[config.mk]
export PLATFORM = ihp-sg13g2
export DESIGN_NAME = ibex_core_controller_flat
export DESIGN_NICKNAME = d
export VERILOG_FILES = /design/src/rtl/ibex_core_controller_pkg.sv /design/src/rtl/ibex_core_controller_if.sv /design/src/rtl/ibex_core_controller.sv /design/src/flat_wrapper.sv
export SDC_FILE = /design/constraint.sdc
export NUM_CORES = 1
export LEC_CHECK = 0
export ABC_CLOCK_PERIOD_IN_PS = 1900
export BUFFER_PORTS_ARGS = -buffer_cell sg13g2_buf_2
export CORE_AREA = 22 22 116 119
export CTS_CLUSTER_SIZE = 4
export DETAILED_ROUTE_END_ITERATION = 10
export DIE_AREA = 0 0 138 141
export MAX_ROUTING_LAYER = Metal4
export PLACE_DENSITY_LB_ADDON = 0.2
export SETUP_SLACK_MARGIN = 0.3
export SLEW_MARGIN = 25
export SYNTH_ARGS = -nofsm -noshare
export SYNTH_HDL_FRONTEND = slang
export SYNTH_SLANG_ARGS = --single-unit
[constraint.sdc]
create_clock -name clk_i -period 1.9 [get_ports clk_i]
set_input_delay 0.38 -clock clk_i [delete_from_list [all_inputs] [get_ports clk_i]]
set_output_delay 0.38 -clock clk_i [all_outputs]
set_load 0.005 [all_outputs]
[src/rtl/ibex_core_controller_pkg.sv]
// Shared types for the ibex ID-stage controller.
// FSM states, PC mux selects, debug causes and exception causes.
package ibex_core_controller_pkg;

  typedef enum logic [3:0] {
    RESET        = 4'd0,
    BOOT_SET     = 4'd1,
    WAIT_SLEEP   = 4'd2,
    SLEEP        = 4'd3,
    FIRST_FETCH  = 4'd4,
    DECODE       = 4'd5,
    FLUSH        = 4'd6,
    IRQ_TAKEN    = 4'd7,
    DBG_TAKEN_IF = 4'd8,
    DBG_TAKEN_ID = 4'd9
  } ctrl_fsm_e;

  typedef enum logic [2:0] {
    PC_BOOT = 3'd0,
    PC_JUMP = 3'd1,
    PC_EXC  = 3'd2,
    PC_ERET = 3'd3,
    PC_DRET = 3'd4
  } pc_sel_e;

  typedef enum logic [1:0] {
    EXC_PC_EXC     = 2'd0,
    EXC_PC_IRQ     = 2'd1,
    EXC_PC_DBD     = 2'd2,
    EXC_PC_DBG_EXC = 2'd3
  } exc_pc_sel_e;

  typedef enum logic [2:0] {
    DBG_CAUSE_NONE    = 3'd0,
    DBG_CAUSE_EBREAK  = 3'd1,
    DBG_CAUSE_HALTREQ = 3'd3,
    DBG_CAUSE_STEP    = 3'd4
  } dbg_cause_e;

  localparam logic [1:0] PRIV_M = 2'b11;
  localparam logic [1:0] PRIV_U = 2'b00;

  localparam logic [5:0] EXC_CAUSE_INSN_FAULT  = 6'h01;
  localparam logic [5:0] EXC_CAUSE_ILLEGAL     = 6'h02;
  localparam logic [5:0] EXC_CAUSE_BREAKPOINT  = 6'h03;
  localparam logic [5:0] EXC_CAUSE_LOAD_FAULT  = 6'h05;
  localparam logic [5:0] EXC_CAUSE_STORE_FAULT = 6'h07;
  localparam logic [5:0] EXC_CAUSE_ECALL_U     = 6'h08;
  localparam logic [5:0] EXC_CAUSE_ECALL_M     = 6'h0B;
  localparam logic [5:0] EXC_CAUSE_IRQ_SOFT    = 6'h23;
  localparam logic [5:0] EXC_CAUSE_IRQ_TIMER   = 6'h27;
  localparam logic [5:0] EXC_CAUSE_IRQ_EXT     = 6'h2B;
  localparam logic [5:0] EXC_CAUSE_IRQ_FAST_0  = 6'h30;
  localparam logic [5:0] EXC_CAUSE_IRQ_NM      = 6'h3F;

  // Interrupt cause: NMI, then lowest fast irq, then ext, soft, timer.
  function automatic logic [5:0] irq_cause(
    input logic        nm,
    input logic [14:0] mfip,
    input logic        meip,
    input logic        msip,
    input logic        mtip
  );
    logic [5:0] c;
    c = '0;
    if (nm) begin
      c = EXC_CAUSE_IRQ_NM;
    end else if (|mfip) begin
      for (int k = 14; k >= 0; k--) begin
        if (mfip[k]) c = EXC_CAUSE_IRQ_FAST_0 + 6'(k);
      end
    end else if (meip) begin
      c = EXC_CAUSE_IRQ_EXT;
    end else if (msip) begin
      c = EXC_CAUSE_IRQ_SOFT;
    end else if (mtip) begin
      c = EXC_CAUSE_IRQ_TIMER;
    end
    return c;
  endfunction

endpackage

[src/rtl/ibex_core_controller_if.sv]
// IF/ID handshake and PC-redirect bundle.
// master = controller, slave = fetch/ID side.
interface ibex_core_controller_if;
  logic       instr_valid;
  logic       instr_req;
  logic       pc_set;
  logic [2:0] pc_mux;
  logic [1:0] exc_pc_mux;
  logic       id_in_ready;
  logic       instr_valid_clear;

  modport master (
    input  instr_valid,
    output instr_req, pc_set, pc_mux, exc_pc_mux,
    output id_in_ready, instr_valid_clear
  );

  modport slave (
    output instr_valid,
    input  instr_req, pc_set, pc_mux, exc_pc_mux,
    input  id_in_ready, instr_valid_clear
  );
endinterface

[src/rtl/ibex_core_controller.sv]
// ibex ID-stage control FSM: boot, sleep, decode, flush,
// interrupt entry and debug entry/exit.
module ibex_core_controller
  import ibex_core_controller_pkg::*;
(
  input  logic        clk_i,
  input  logic        rst_i,
  ibex_core_controller_if.master ctrl,
  input  logic        fetch_enable_i,
  input  logic [31:0] instr_i,
  input  logic [15:0] instr_compressed_i,
  input  logic        instr_is_compressed_i,
  input  logic        illegal_insn_i,
  input  logic        ecall_insn_i,
  input  logic        mret_insn_i,
  input  logic        dret_insn_i,
  input  logic        wfi_insn_i,
  input  logic        ebrk_insn_i,
  input  logic        csr_pipe_flush_i,
  input  logic        instr_fetch_err_i,
  input  logic        load_err_i,
  input  logic        store_err_i,
  input  logic [31:0] pc_id_i,
  input  logic [31:0] lsu_addr_last_i,
  input  logic        branch_set_i,
  input  logic        jump_set_i,
  input  logic        stall_lsu_i,
  input  logic        stall_multdiv_i,
  input  logic        stall_jump_i,
  input  logic        stall_branch_i,
  input  logic        irq_pending_i,
  input  logic        irq_nm_i,
  input  logic        csr_msip_i,
  input  logic        csr_mtip_i,
  input  logic        csr_meip_i,
  input  logic [14:0] csr_mfip_i,
  input  logic        csr_mstatus_mie_i,
  input  logic        csr_mstatus_tw_i,
  input  logic [1:0]  priv_mode_i,
  input  logic        debug_req_i,
  input  logic        debug_single_step_i,
  input  logic        debug_ebreakm_i,
  input  logic        debug_ebreaku_i,
  output logic        ctrl_busy_o,
  output logic [5:0]  exc_cause_o,
  output logic [31:0] csr_mtval_o,
  output logic        csr_save_if_o,
  output logic        csr_save_id_o,
  output logic        csr_save_cause_o,
  output logic        csr_restore_mret_id_o,
  output logic        csr_restore_dret_id_o,
  output logic        debug_csr_save_o,
  output logic [2:0]  debug_cause_o,
  output logic        debug_mode_o,
  output logic        perf_jump_o,
  output logic        perf_tbranch_o
);

  ctrl_fsm_e   state_q, state_d;
  logic        debug_mode_q, debug_mode_d;
  logic        stall, halt_if, flush_id;
  logic        irq_req, special, ebrk_dbg, wfi_ill, exc;
  logic        instr_req, pc_set;
  pc_sel_e     pc_mux;
  exc_pc_sel_e exc_pc_mux;
  logic [31:0] ill_mtval;

  assign stall = stall_lsu_i | stall_multdiv_i
               | stall_jump_i | stall_branch_i;

  assign irq_req = irq_nm_i
                 | (irq_pending_i & csr_mstatus_mie_i
                    & ~debug_mode_q);

  assign special = ctrl.instr_valid
                 & (illegal_insn_i | ecall_insn_i
                    | mret_insn_i | dret_insn_i
                    | wfi_insn_i | ebrk_insn_i
                    | csr_pipe_flush_i | instr_fetch_err_i
                    | load_err_i | store_err_i);

  assign ebrk_dbg = ~debug_mode_q
                  & (((priv_mode_i == PRIV_M) & debug_ebreakm_i)
                   | ((priv_mode_i == PRIV_U) & debug_ebreaku_i));

  assign wfi_ill = (priv_mode_i == PRIV_U) & csr_mstatus_tw_i;

  assign ill_mtval = instr_is_compressed_i
                   ? {16'h0, instr_compressed_i} : instr_i;

  assign ctrl.instr_req         = instr_req;
  assign ctrl.pc_set            = pc_set;
  assign ctrl.pc_mux            = pc_mux;
  assign ctrl.exc_pc_mux        = exc_pc_mux;
  assign ctrl.id_in_ready       = ~stall & ~halt_if;
  assign ctrl.instr_valid_clear = ~stall
                                & (ctrl.id_in_ready | flush_id);
  assign debug_mode_o           = debug_mode_q;

  // State and debug-mode flag, synchronous reset
  always_ff @(posedge clk_i) begin
    if (rst_i) begin
      state_q      <= RESET;
      debug_mode_q <= 1'b0;
    end else begin
      state_q      <= state_d;
      debug_mode_q <= debug_mode_d;
    end
  end

  // Next state and all combinational control outputs
  always_comb begin
    state_d               = state_q;
    debug_mode_d          = debug_mode_q;
    halt_if               = 1'b0;
    flush_id              = 1'b0;
    exc                   = 1'b0;
    instr_req             = 1'b1;
    ctrl_busy_o           = 1'b1;
    pc_set                = 1'b0;
    pc_mux                = PC_BOOT;
    exc_pc_mux            = EXC_PC_EXC;
    exc_cause_o           = '0;
    csr_mtval_o           = '0;
    csr_save_if_o         = 1'b0;
    csr_save_id_o         = 1'b0;
    csr_save_cause_o      = 1'b0;
    csr_restore_mret_id_o = 1'b0;
    csr_restore_dret_id_o = 1'b0;
    debug_csr_save_o      = 1'b0;
    debug_cause_o         = DBG_CAUSE_NONE;
    perf_jump_o           = 1'b0;
    perf_tbranch_o        = 1'b0;

    unique case (state_q)
      RESET: begin
        instr_req   = 1'b0;
        ctrl_busy_o = 1'b0;
        if (fetch_enable_i) state_d = BOOT_SET;
      end

      BOOT_SET: begin
        pc_set  = 1'b1;
        pc_mux  = PC_BOOT;
        state_d = FIRST_FETCH;
      end

      WAIT_SLEEP, SLEEP: begin
        instr_req   = 1'b0;
        ctrl_busy_o = 1'b0;
        halt_if     = 1'b1;
        flush_id    = 1'b1;
        if (state_q == WAIT_SLEEP) begin
          state_d = SLEEP;
        end else if (debug_req_i | irq_pending_i
                     | irq_nm_i | debug_single_step_i) begin
          state_d = FIRST_FETCH;
        end
      end

      FIRST_FETCH: begin
        if (ctrl.id_in_ready) state_d = DECODE;
        if (irq_req) state_d = IRQ_TAKEN;
        if (debug_req_i & ~debug_mode_q) begin
          state_d = DBG_TAKEN_IF;
        end
      end

      DECODE: begin
        if (special) begin
          halt_if = 1'b1;
          state_d = FLUSH;
        end else if (branch_set_i | jump_set_i) begin
          pc_set         = 1'b1;
          pc_mux         = PC_JUMP;
          perf_tbranch_o = branch_set_i;
          perf_jump_o    = jump_set_i;
        end
        if (~stall & ~special) begin
          if ((debug_req_i | debug_single_step_i)
              & ~debug_mode_q) begin
            halt_if = 1'b1;
            state_d = DBG_TAKEN_IF;
          end else if (irq_req) begin
            halt_if = 1'b1;
            state_d = IRQ_TAKEN;
          end
        end
      end

      IRQ_TAKEN: begin
        pc_set           = 1'b1;
        pc_mux           = PC_EXC;
        exc_pc_mux       = EXC_PC_IRQ;
        csr_save_if_o    = 1'b1;
        csr_save_cause_o = 1'b1;
        exc_cause_o      = irq_cause(irq_nm_i, csr_mfip_i,
                                     csr_meip_i, csr_msip_i,
                                     csr_mtip_i);
        state_d          = DECODE;
      end

      DBG_TAKEN_IF, DBG_TAKEN_ID: begin
        pc_set           = 1'b1;
        pc_mux           = PC_EXC;
        exc_pc_mux       = EXC_PC_DBD;
        debug_csr_save_o = 1'b1;
        debug_mode_d     = 1'b1;
        state_d          = DECODE;
        if (state_q == DBG_TAKEN_ID) begin
          csr_save_id_o = 1'b1;
          debug_cause_o = DBG_CAUSE_EBREAK;
        end else begin
          csr_save_if_o = 1'b1;
          debug_cause_o = debug_single_step_i
                        ? DBG_CAUSE_STEP : DBG_CAUSE_HALTREQ;
        end
      end

      FLUSH: begin
        halt_if  = 1'b1;
        flush_id = 1'b1;
        state_d  = DECODE;
        if (instr_fetch_err_i) begin
          exc         = 1'b1;
          exc_cause_o = EXC_CAUSE_INSN_FAULT;
          csr_mtval_o = pc_id_i;
        end else if (illegal_insn_i) begin
          exc         = 1'b1;
          exc_cause_o = EXC_CAUSE_ILLEGAL;
          csr_mtval_o = ill_mtval;
        end else if (ecall_insn_i) begin
          exc         = 1'b1;
          exc_cause_o = (priv_mode_i == PRIV_M)
                      ? EXC_CAUSE_ECALL_M : EXC_CAUSE_ECALL_U;
        end else if (ebrk_insn_i) begin
          if (ebrk_dbg) begin
            state_d = DBG_TAKEN_ID;
          end else begin
            exc         = 1'b1;
            exc_cause_o = EXC_CAUSE_BREAKPOINT;
          end
        end else if (store_err_i) begin
          exc         = 1'b1;
          exc_cause_o = EXC_CAUSE_STORE_FAULT;
          csr_mtval_o = lsu_addr_last_i;
        end else if (load_err_i) begin
          exc         = 1'b1;
          exc_cause_o = EXC_CAUSE_LOAD_FAULT;
          csr_mtval_o = lsu_addr_last_i;
        end else if (mret_insn_i) begin
          pc_set                = 1'b1;
          pc_mux                = PC_ERET;
          csr_restore_mret_id_o = 1'b1;
        end else if (dret_insn_i) begin
          pc_set                = 1'b1;
          pc_mux                = PC_DRET;
          csr_restore_dret_id_o = 1'b1;
          debug_mode_d          = 1'b0;
        end else if (wfi_insn_i & ~debug_mode_q) begin
          if (wfi_ill) begin
            exc         = 1'b1;
            exc_cause_o = EXC_CAUSE_ILLEGAL;
            csr_mtval_o = ill_mtval;
          end else begin
            state_d = WAIT_SLEEP;
          end
        end
        // Exceptions taken in debug mode stay out of the M-mode CSRs
        if (exc) begin
          pc_set           = 1'b1;
          pc_mux           = PC_EXC;
          exc_pc_mux       = debug_mode_q
                           ? EXC_PC_DBG_EXC : EXC_PC_EXC;
          csr_save_id_o    = ~debug_mode_q;
          csr_save_cause_o = ~debug_mode_q;
        end
      end

      default: state_d = RESET;
    endcase
  end

endmodule

[src/flat_wrapper.sv]
// flat-port wrapper written by rule: the top's interface ports become plain ports
module ibex_core_controller_flat import ibex_core_controller_pkg::*;
  (clk_i, rst_i, fetch_enable_i, instr_i, instr_compressed_i, instr_is_compressed_i, illegal_insn_i, ecall_insn_i, mret_insn_i, dret_insn_i, wfi_insn_i, ebrk_insn_i, csr_pipe_flush_i, instr_fetch_err_i, load_err_i, store_err_i, pc_id_i, lsu_addr_last_i, branch_set_i, jump_set_i, stall_lsu_i, stall_multdiv_i, stall_jump_i, stall_branch_i, irq_pending_i, irq_nm_i, csr_msip_i, csr_mtip_i, csr_meip_i, csr_mfip_i, csr_mstatus_mie_i, csr_mstatus_tw_i, priv_mode_i, debug_req_i, debug_single_step_i, debug_ebreakm_i, debug_ebreaku_i, ctrl_busy_o, exc_cause_o, csr_mtval_o, csr_save_if_o, csr_save_id_o, csr_save_cause_o, csr_restore_mret_id_o, csr_restore_dret_id_o, debug_csr_save_o, debug_cause_o, debug_mode_o, perf_jump_o, perf_tbranch_o, ctrl_instr_valid, ctrl_instr_req, ctrl_pc_set, ctrl_pc_mux, ctrl_exc_pc_mux, ctrl_id_in_ready, ctrl_instr_valid_clear);
  ibex_core_controller_if ctrl_i ();
  input  logic clk_i;
  input  logic rst_i;
  input  logic fetch_enable_i;
  input  logic [31:0] instr_i;
  input  logic [15:0] instr_compressed_i;
  input  logic instr_is_compressed_i;
  input  logic illegal_insn_i;
  input  logic ecall_insn_i;
  input  logic mret_insn_i;
  input  logic dret_insn_i;
  input  logic wfi_insn_i;
  input  logic ebrk_insn_i;
  input  logic csr_pipe_flush_i;
  input  logic instr_fetch_err_i;
  input  logic load_err_i;
  input  logic store_err_i;
  input  logic [31:0] pc_id_i;
  input  logic [31:0] lsu_addr_last_i;
  input  logic branch_set_i;
  input  logic jump_set_i;
  input  logic stall_lsu_i;
  input  logic stall_multdiv_i;
  input  logic stall_jump_i;
  input  logic stall_branch_i;
  input  logic irq_pending_i;
  input  logic irq_nm_i;
  input  logic csr_msip_i;
  input  logic csr_mtip_i;
  input  logic csr_meip_i;
  input  logic [14:0] csr_mfip_i;
  input  logic csr_mstatus_mie_i;
  input  logic csr_mstatus_tw_i;
  input  logic [1:0] priv_mode_i;
  input  logic debug_req_i;
  input  logic debug_single_step_i;
  input  logic debug_ebreakm_i;
  input  logic debug_ebreaku_i;
  output logic ctrl_busy_o;
  output logic [5:0] exc_cause_o;
  output logic [31:0] csr_mtval_o;
  output logic csr_save_if_o;
  output logic csr_save_id_o;
  output logic csr_save_cause_o;
  output logic csr_restore_mret_id_o;
  output logic csr_restore_dret_id_o;
  output logic debug_csr_save_o;
  output logic [2:0] debug_cause_o;
  output logic debug_mode_o;
  output logic perf_jump_o;
  output logic perf_tbranch_o;
  input wire logic [$bits(ctrl_i.instr_valid)-1:0] ctrl_instr_valid;
  output wire logic [$bits(ctrl_i.instr_req)-1:0] ctrl_instr_req;
  output wire logic [$bits(ctrl_i.pc_set)-1:0] ctrl_pc_set;
  output wire logic [$bits(ctrl_i.pc_mux)-1:0] ctrl_pc_mux;
  output wire logic [$bits(ctrl_i.exc_pc_mux)-1:0] ctrl_exc_pc_mux;
  output wire logic [$bits(ctrl_i.id_in_ready)-1:0] ctrl_id_in_ready;
  output wire logic [$bits(ctrl_i.instr_valid_clear)-1:0] ctrl_instr_valid_clear;
  assign ctrl_i.instr_valid = ctrl_instr_valid;
  assign ctrl_instr_req = ctrl_i.instr_req;
  assign ctrl_pc_set = ctrl_i.pc_set;
  assign ctrl_pc_mux = ctrl_i.pc_mux;
  assign ctrl_exc_pc_mux = ctrl_i.exc_pc_mux;
  assign ctrl_id_in_ready = ctrl_i.id_in_ready;
  assign ctrl_instr_valid_clear = ctrl_i.instr_valid_clear;
  ibex_core_controller u_core (.clk_i(clk_i), .rst_i(rst_i), .ctrl(ctrl_i), .fetch_enable_i(fetch_enable_i), .instr_i(instr_i), .instr_compressed_i(instr_compressed_i), .instr_is_compressed_i(instr_is_compressed_i), .illegal_insn_i(illegal_insn_i), .ecall_insn_i(ecall_insn_i), .mret_insn_i(mret_insn_i), .dret_insn_i(dret_insn_i), .wfi_insn_i(wfi_insn_i), .ebrk_insn_i(ebrk_insn_i), .csr_pipe_flush_i(csr_pipe_flush_i), .instr_fetch_err_i(instr_fetch_err_i), .load_err_i(load_err_i), .store_err_i(store_err_i), .pc_id_i(pc_id_i), .lsu_addr_last_i(lsu_addr_last_i), .branch_set_i(branch_set_i), .jump_set_i(jump_set_i), .stall_lsu_i(stall_lsu_i), .stall_multdiv_i(stall_multdiv_i), .stall_jump_i(stall_jump_i), .stall_branch_i(stall_branch_i), .irq_pending_i(irq_pending_i), .irq_nm_i(irq_nm_i), .csr_msip_i(csr_msip_i), .csr_mtip_i(csr_mtip_i), .csr_meip_i(csr_meip_i), .csr_mfip_i(csr_mfip_i), .csr_mstatus_mie_i(csr_mstatus_mie_i), .csr_mstatus_tw_i(csr_mstatus_tw_i), .priv_mode_i(priv_mode_i), .debug_req_i(debug_req_i), .debug_single_step_i(debug_single_step_i), .debug_ebreakm_i(debug_ebreakm_i), .debug_ebreaku_i(debug_ebreaku_i), .ctrl_busy_o(ctrl_busy_o), .exc_cause_o(exc_cause_o), .csr_mtval_o(csr_mtval_o), .csr_save_if_o(csr_save_if_o), .csr_save_id_o(csr_save_id_o), .csr_save_cause_o(csr_save_cause_o), .csr_restore_mret_id_o(csr_restore_mret_id_o), .csr_restore_dret_id_o(csr_restore_dret_id_o), .debug_csr_save_o(debug_csr_save_o), .debug_cause_o(debug_cause_o), .debug_mode_o(debug_mode_o), .perf_jump_o(perf_jump_o), .perf_tbranch_o(perf_tbranch_o));
endmodule
* After elaboration in Yosys (flattened, before gate mapping)
Index checks and enable logic that the tools add are counted.
Cells by class: add/subtract/negate cells 0, multiply operators 0, div/mod/pow operators 0, $lt $le $gt $ge 0, eq/ne operators 21, shift operators 0, multiplexer cells 154, bitwise operators 37, reductions and logical operators 12
Operator list (number):
- $mux 32 | 12
- $mux 6 | 29
- $mux 4 | 20
- $mux 1 | 64
- $mux 3 | 14
- $pmux 4 s7 | 1
- $or 1x1->1 | 20
- $ne 2x2->1 const B | 9
- $eq 4x3->1 const B | 4
- $reduce_or 15->1 | 1
- $and 1x1->1 | 13
- $pmux 6 s2 | 1
- $mux 2 | 5
- $pmux 1 s2 | 5
- $pmux 3 s3 | 1
- $reduce_and 9->1 | 1
- $reduce_or 3->1 | 3
- $eq 4x2->1 const B | 2
- $eq 4x4->1 const B | 2
- $pmux 2 s3 | 1
- $eq 4x1->1 const B | 1
- $logic_not 4->1 | 1
- $ne 4x1->1 const B | 1
- $not 1->1 | 4
- 8 further kinds | 9
Word-level totals: bits in registers 5, latch bits 0, bits in writable memories 0, memory bits (read-only) 0, bits of input ports 161, logic and storage cells 226, memories kept 0

* Depth between registers and ports, before layout
Gate-level depths: netlist of run 1.
depth after elaboration 21, depth in mapped cells 8, mapped depth without buffers 6

* Least setup slack after synthesis of run 1
OpenSTA, ideal clock, no wires.
path kind input -> output, from input load_err_i, to output csr_mtval_o[16], data arrival time 1205 ps, required time 1520 ps, slack 315 ps, cell stages on the path 7, cell sequence nor3_2 nor2b_1 a21oi_2 nor2_2 buf_8 a221oi_1 nor3_1
On the way: longest elaborated chain between the ends 7
RTL lines:
- start: declaration | line flat_wrapper.sv:19 | input logic load_err_i;
- $mux 32 | line ibex_core_controller.sv:247 | end else if (load_err_i) begin
- $mux 32 | line ibex_core_controller.sv:243 | end else if (store_err_i) begin
- $mux 32 | line ibex_core_controller.sv:236 | end else if (ebrk_insn_i) begin
- $mux 32 | line ibex_core_controller.sv:232 | end else if (ecall_insn_i) begin
- $mux 32 | line ibex_core_controller.sv:228 | end else if (illegal_insn_i) begin
- $mux 32 | line ibex_core_controller.sv:224 | if (instr_fetch_err_i) begin
- $mux 32 | line ibex_core_controller.sv:135 | unique case (state_q)
- end: declaration | line flat_wrapper.sv:44 | output logic [31:0] csr_mtval_o;
Every way passes these cells.

* Worst setup path after layout of run 1
from input ebrk_insn_i, to output csr_mtval_o[6]
On the way: longest elaborated chain between the ends 5
RTL lines:
- start: declaration | line flat_wrapper.sv:16 | input logic ebrk_insn_i;
- $mux 32 | line ibex_core_controller.sv:236
- $mux 32 | line ibex_core_controller.sv:232
- $mux 32 | line ibex_core_controller.sv:228
- $mux 32 | line ibex_core_controller.sv:224
- $mux 32 | line ibex_core_controller.sv:135
Every way passes these cells.

==> impl_metrics.py, run 1 <==
metrics = {
    "die": {
        "rows": 25,
        "fp.dieH_microns": 141,
        "die_x_microns": 138,
        "io_pins": 221,
        "taps": 0,
        "dieArea_sq_mm": 0.0195,
        "start_util": 0.435,
        "core_sq_mm": 0.00885,
    },
    "critical_path": {
        "slowest_stage": "nor2b_2",
        "cp.required_ns": 1.52,
        "worstSetupPathType": "input port to output port",
        "path_cells": "buf_16, nor3_2, nor2b_2, a21oi_2, buf_8, buf_8, o21ai_1, o21ai_1, nor2_1, buf_2",
        "cp.arrival_ns": 1.38,
        "crit_fanout": 6,
        "rrSetupSlack_ns": 0.62,
        "crit_family": "simple AND/OR/NAND/NOR gates",
        "end_kind": "output port",
        "cp-start-kind": "input port",
        "path_buf_inv": 4,
        "max_stage_delay_ns": 0.14,
    },
    "sta": {
        "period_share": 0.925,
        "fin_skew_ns": 0.00299,
        "hold_slack_ns": 0.397,
        "min_period_ns": 1.76,
        "drv_fanout": 0,
        "slew_viol_final": 0,
        "worst_pin_slew_ns": 0.256,
        "fmax_ghz": 0.569,
        "slew_headroom": 0.898,
        "rsz0062_at_grt": "yes",
        "setup_tns_ns": 0,
        "finalHoldViolations": 0,
        "setup_viol": 0,
    },
    "route": {
        "wl_per_cell_microns": 26.7,
        "drtPass1Iterations": 5,
        "drtIter0Drc": 262,
        "drcViolationCount": 0,
        "via_count": 3742,
        "vias_per_cell": 5.75,
        "wirelength_microns": 17400,
        "ant_nets": 0,
    },
    "synthesis": {
        "ys_seq_area_frac": 0.0637,
        "synth_seq_cells": 5,
        "yosys.area_share.simple": 0.520,
        "syn-instance-count": 393,
        "synth_comb_area_leader": "simple AND/OR/NAND/NOR gates",
        "synthMuxAreaShare": 0.00944,
        "synth-compound-area-share": 0.305,
        "synth-xor-area-share": 0,
        "avgSynthCellArea_sq_um": 9.78,
        "ys_types": 33,
        "ys_warn_count": 1,
        "syn_area_sq_mm": 0.00384,
    },
    "cells_and_area": {
        "final_core_util": 0.747,
        "layout.nets": 813,
        "layout_commonest_cell": "buf_2",
        "area_delta_synth_final_pct": 71.8,
        "final_cell_mix": "buf_2, o21ai_1, buf_1, nor2b_1, nor2_1",
        "drive_above_1_share": 0.416,
        "insertedDiodeCount": 0,
    },
    "run": {
        "max-cap-violations": 0,
    },
    "clocking": {
        "cts_hold_buf": 0,
        "root_buffer": "buf_4",
        "clock_path_buffers": 2,
        "clkTransAtPathRegs_ns": 0.03,
        "htree_levels": 1,
        "clk_latency_ns": 0.16,
        "cts_sinks": 5,
        "numCtsBuffers": 3,
        "cts_tree": "built",
    },
    "pwr": {
        "vdd_ir_drop_max_mv": 4.19,
        "powerDensity_mw_per_mm2": 133,
        "cellLeakagePower_nw": 196,
        "power.total_mw": 0.881,
    },
    "status": {
        "outcome": "finished clean",
    },
    "global_route": {
        "grt_pass1_wl_microns": 24900,
        "overflow": 0,
        "grt_max_degree": 9,
        "grt_usage": 0.161,
        "grt_antenna_before_repair": 0,
        "grt_pass1_vias": 3528,
    },
    "hold_path": {
        "hold_class": "input port to flop",
    },
    "placement": {
        "portBuffers": 220,
        "gp_congestion": 0.829,
        "dp_hpwl_microns": 14800,
    },
}
[final timing paths]
path                                         from  cells after the start           endpoint
worst max register to register  u_core.state_q[2]                      8  u_core.state_q[0]
worst min register to register  u_core.state_q[1]                      3  u_core.state_q[1]
worst max-delay path                  ebrk_insn_i                     10     csr_mtval_o[6]
worst min-delay path                        rst_i                      2  u_core.state_q[3]
[cell usage after synthesis (all sizes together)]
cell type,number,area (sq um)
nand2,36,261
nor4,8,98.0
a22oi,3,32.5
a221oi,20,290
nor3,23,223
or2,12,109
a21o,6,76.2
and2,6,54.4
nor2,43,327
nand2b,29,263
buf,34,308
a21oi,30,283
or4,1,14.5
or3,2,25.4
nand3,10,90.7
tiehi,1,7.26
o21ai,54,490
and4,2,29.0
nand3b,3,38.1
and3,3,38.1
nor2b,42,385
nand4,4,43.5
dfrbpq,5,245
inv,14,76.2
mux2,2,36.3
[cell type report]
cell class,instances,area (sq um)
Inverter,14,76.2
Clock inverter,1,5.44
Tie cell,5,36.3
Multi-Input combinational cell,339,3310
Sequential cell,5,245
Timing Repair Buffer,284,2890
Clock buffer,3,43.5
Fill cell,442,2240
[metrics by stage]
step | std cells | instance area, sq um | worst slack (ns)
floorplan | 397 | 3870 | 0.315
global placement | 622 | 5860 | 0.0817
detailed placement | 622 | 5860 | 0.0324
CTS | 641 | 6270 | 0.160
global route | 651 | 6600 | 0.0674
finish | 651 | 6600 | 0.142
[logic make-up (layout without fill, tap and decap cells)]
kind of cell / after synthesis / in the layout
compound gates: 113 / 113
buf+inv: 48 / 302
flops: 5 / 5
mux: 2 / 2
other cells: 1 / 5
simple gates: 224 / 224
[sequential cells by signal, indices dropped and copies added, names as in the netlist]
| register | cells |
|---|---|
| u_core.state_q | 4 |
| u_core.debug_mode_o | 1 |
[routing by layer]
metal / up-vias / routed length (microns) / GRT usage
Metal3: 145 / 8150 / 0.186
Metal4: 0 / 946 / 0.00367
Metal2: 1716 / 8270 / 0.283
Metal1: 1881 / - / -
Metal5: - / 0 / -
[worst register-to-register path, stage delays in order (launching register included)]
cell,delay (ns)
dfrbpq_1,0.22
nand2b_1,0.21
o21ai_1,0.15
o21ai_1,0.09
o21ai_1,0.13
buf_1,0.10
buf_1,0.07
a21oi_2,0.06
mux2_1,0.14
[power by group]
group	switching (mW)	internal, mW
sequential	0.0148	0.175
clock	0.0286	0.0590
combinational	0.286	0.318
total	0.329	0.551
[timing repair]
| action | CTS | global route |
|---|---|---|
| pin swaps | 43 | 41 |
| endpoints found under the setup margin | 44 | 47 |
| gates resized for setup | 29 | 28 |
| setup buffers | 15 | 10 |
(Power assumes the default switching activity.)
==> run 2: changes to the inputs <==
Settings changed: ABC_CLOCK_PERIOD_IN_PS 1900 to 1400, CORE_AREA 22 22 116 119 to 22 22 124 127, DIE_AREA 0 0 138 141 to 0 0 146 149.
Clock period 1.9 ns to 1.4 ns, I/O delays scaled along.
==> run 2 against run 1 <==
  * The flow now finishes with violations (negative setup slack)
  * Core utilization down 3.8 points
  * Setup slack worse by 0.27 ns
  * Clock skew up 0.0010 ns
  * Sequential share of layout area down 0.31 points
  * Count of clock-buffer cells in the layout unchanged
  * Die area up 12%
  * Routed wire length up 6.5%
  * First-iteration DRC count down 24%
  * Combinational power up 51%
  * Total power up 47%
  * Sequential cell count unchanged
==> impl_metrics.py, run 2 (synthesis results as in run 1) <==
metrics = {
    "placement": {
        "gp_congestion": 0.841,
        "detailedPlace.worstSlack_ns": -0.161,
        "place_inst": 664,
        "dp_hpwl_microns": 15800,
        "portBuffers": 220,
    },
    "global_route": {
        "overflow": 0,
        "grt_max_degree": 9,
        "grt_usage": 0.150,
        "metal4_usage": 0,
        "use_metal2": 0.256,
        "grt_pass1_vias": 3762,
        "use_metal3": 0.183,
        "grt_busiest_layer": "Metal2",
        "grt_pass1_wl_microns": 26100,
        "grt_antenna_before_repair": 0,
    },
    "route": {
        "drtPass1Iterations": 4,
        "vias_per_cell": 5.59,
        "wirelength_microns": 18500,
        "wl_per_cell_microns": 26.3,
        "drcViolationCount": 0,
        "via_count": 3932,
        "wl_metal2_microns": 8890,
        "route.metal4.wl_microns": 603,
        "metal3_length_microns": 9010,
        "drtIter0Drc": 199,
        "ant_nets": 0,
    },
    "die": {
        "core_sq_mm": 0.0104,
        "taps": 0,
        "fp.dieH_microns": 149,
        "io_pins": 221,
        "rows": 27,
        "die_x_microns": 146,
        "start_util": 0.370,
        "dieArea_sq_mm": 0.0218,
    },
    "sta": {
        "finalHoldViolations": 0,
        "setup_tns_ns": -3.38,
        "fmax_ghz": 0.655,
        "slew_viol_final": 0,
        "fin_skew_ns": 0.00401,
        "setup_viol": 46,
        "worst_pin_slew_ns": 0.183,
        "drv_fanout": 0,
        "slew_headroom": 0.927,
        "rsz0062_at_grt": "yes",
        "min_period_ns": 1.53,
        "timing.final.ws_setup_ns": -0.127,
        "period_share": 1.09,
    },
    "status": {
        "outcome": "finished, violations left",
        "violations": "negative setup slack",
    },
    "cells_and_area": {
        "layout_commonest_cell": "buf_2",
        "final_core_util": 0.709,
        "stdcell_count": 703,
        "area_delta_synth_final_pct": 91.6,
        "largest_reg_flops": 4,
        "final_cell_mix": "buf_2, buf_1, o21ai_1, nor2b_1, nor2_1",
        "largest_register": "u_core.state_q",
        "drive_above_1_share": 0.434,
        "insertedDiodeCount": 0,
        "layout.nets": 865,
    },
    "clocking": {
        "clk_latency_ns": 0.16,
        "clkTransAtPathRegs_ns": 0.03,
        "htree_levels": 1,
        "cts_tree": "built",
        "clock_path_buffers": 2,
        "root_buffer": "buf_4",
        "cts_sinks": 5,
        "numCtsBuffers": 3,
    },
    "pwr": {
        "cellLeakagePower_nw": 252,
        "power.total_mw": 1.30,
        "powerDensity_mw_per_mm2": 176,
        "vdd_ir_drop_max_mv": 4.68,
    },
    "critical_path": {
        "reg2reg_from": "u_core.debug_mode_o",
        "end_kind": "output port",
        "crit_fanout": 5,
        "path_cells": "buf_16, nor3_2, nor2b_2, a21oi_2, nor2_2, buf_1, a221oi_1, nor3_2, buf_2",
        "slowest_stage": "nor2b_2",
        "max_stage_delay_ns": 0.14,
        "cp.arrival_ns": 1.25,
        "cp-start-kind": "input port",
        "cp.required_ns": 1.12,
        "worstSetupPathType": "input port to output port",
        "startpoint": "load_err_i",
        "crit_top_cell": "nor3_2",
    },
    "hold_path": {
        "min_from": "rst_i",
        "hold_class": "input port to flop",
    },
    "run": {
        "max-cap-violations": 0,
    },
}
[run 2: changes by cell type in the layout (fill, tap and decap cells not counted), moves of 3 or more]
cell	change
buf_8	+13
a21oi_1	-3
buf_1	+34
buf_16	+3
nor2_1	-3
dfrbpq_1	-3
dfrbpq_2	+3
a21oi_2	+3
nor2_2	+3
buf_2	+3
[run 2: per-stage QoR]
stage,hold WS [ns],instance area [sq um]
after floorplan,0.439,3980
after global placement,0.462,6340
after detailed placement,0.465,6340
after CTS,0.294,7170
after global routing,0.305,7360
final,0.295,7360
[run 2: cell type report]
| type | count | area, sq um |
|---|---|---|
| repair buffers | 336 | 3590 |
| multi-input cells | 339 | 3360 |
| fillers | 551 | 3020 |
| flip-flops and latches | 5 | 250 |
| inverters | 14 | 78.0 |
| clock buffers | 3 | 43.5 |
| tie cells | 5 | 36.3 |
| clock inverters | 1 | 5.44 |
[run 2: what timing repair did]
action / CTS / global route
resized for setup: 63 / 18
setup endpoints to repair: 63 / 63
setup buffers: 26 / 9
pin swaps: 53 / 30
hold buffers: 0 / 0
[run 2: critical path: cells and delay by family]
kind,cells,cell delay (ns)
buffers and inverters,3,0.27
and+or+nand+nor,4,0.50
AOI/OAI and AO/OA,2,0.18
[run 2: per-layer routing]
metal | up-vias | part of all wire
Metal1 | 1992 | -
Metal2 | 1814 | 0.48
Metal3 | 126 | 0.49
Metal4 | 0 | 0.033
Metal5 | - | 0
[run 2: worst paths after layout]
path | cells after the start | slack [ns] | to
worst max-delay path | 9 | -0.13 | csr_mtval_o[17]
worst min-delay path | 2 | 0.30 | u_core.state_q[3]
worst max register to register | 12 | 0.04 | u_core.state_q[0]
worst min register to register | 3 | 0.51 | u_core.state_q[1]
[run 2: power by group]
part           total, mW  switching (mW)  internal (mW)
Sequential         0.262          0.0225          0.240
Clock              0.122          0.0421         0.0802
Combinational      0.911           0.414          0.497
Total               1.30           0.479          0.817
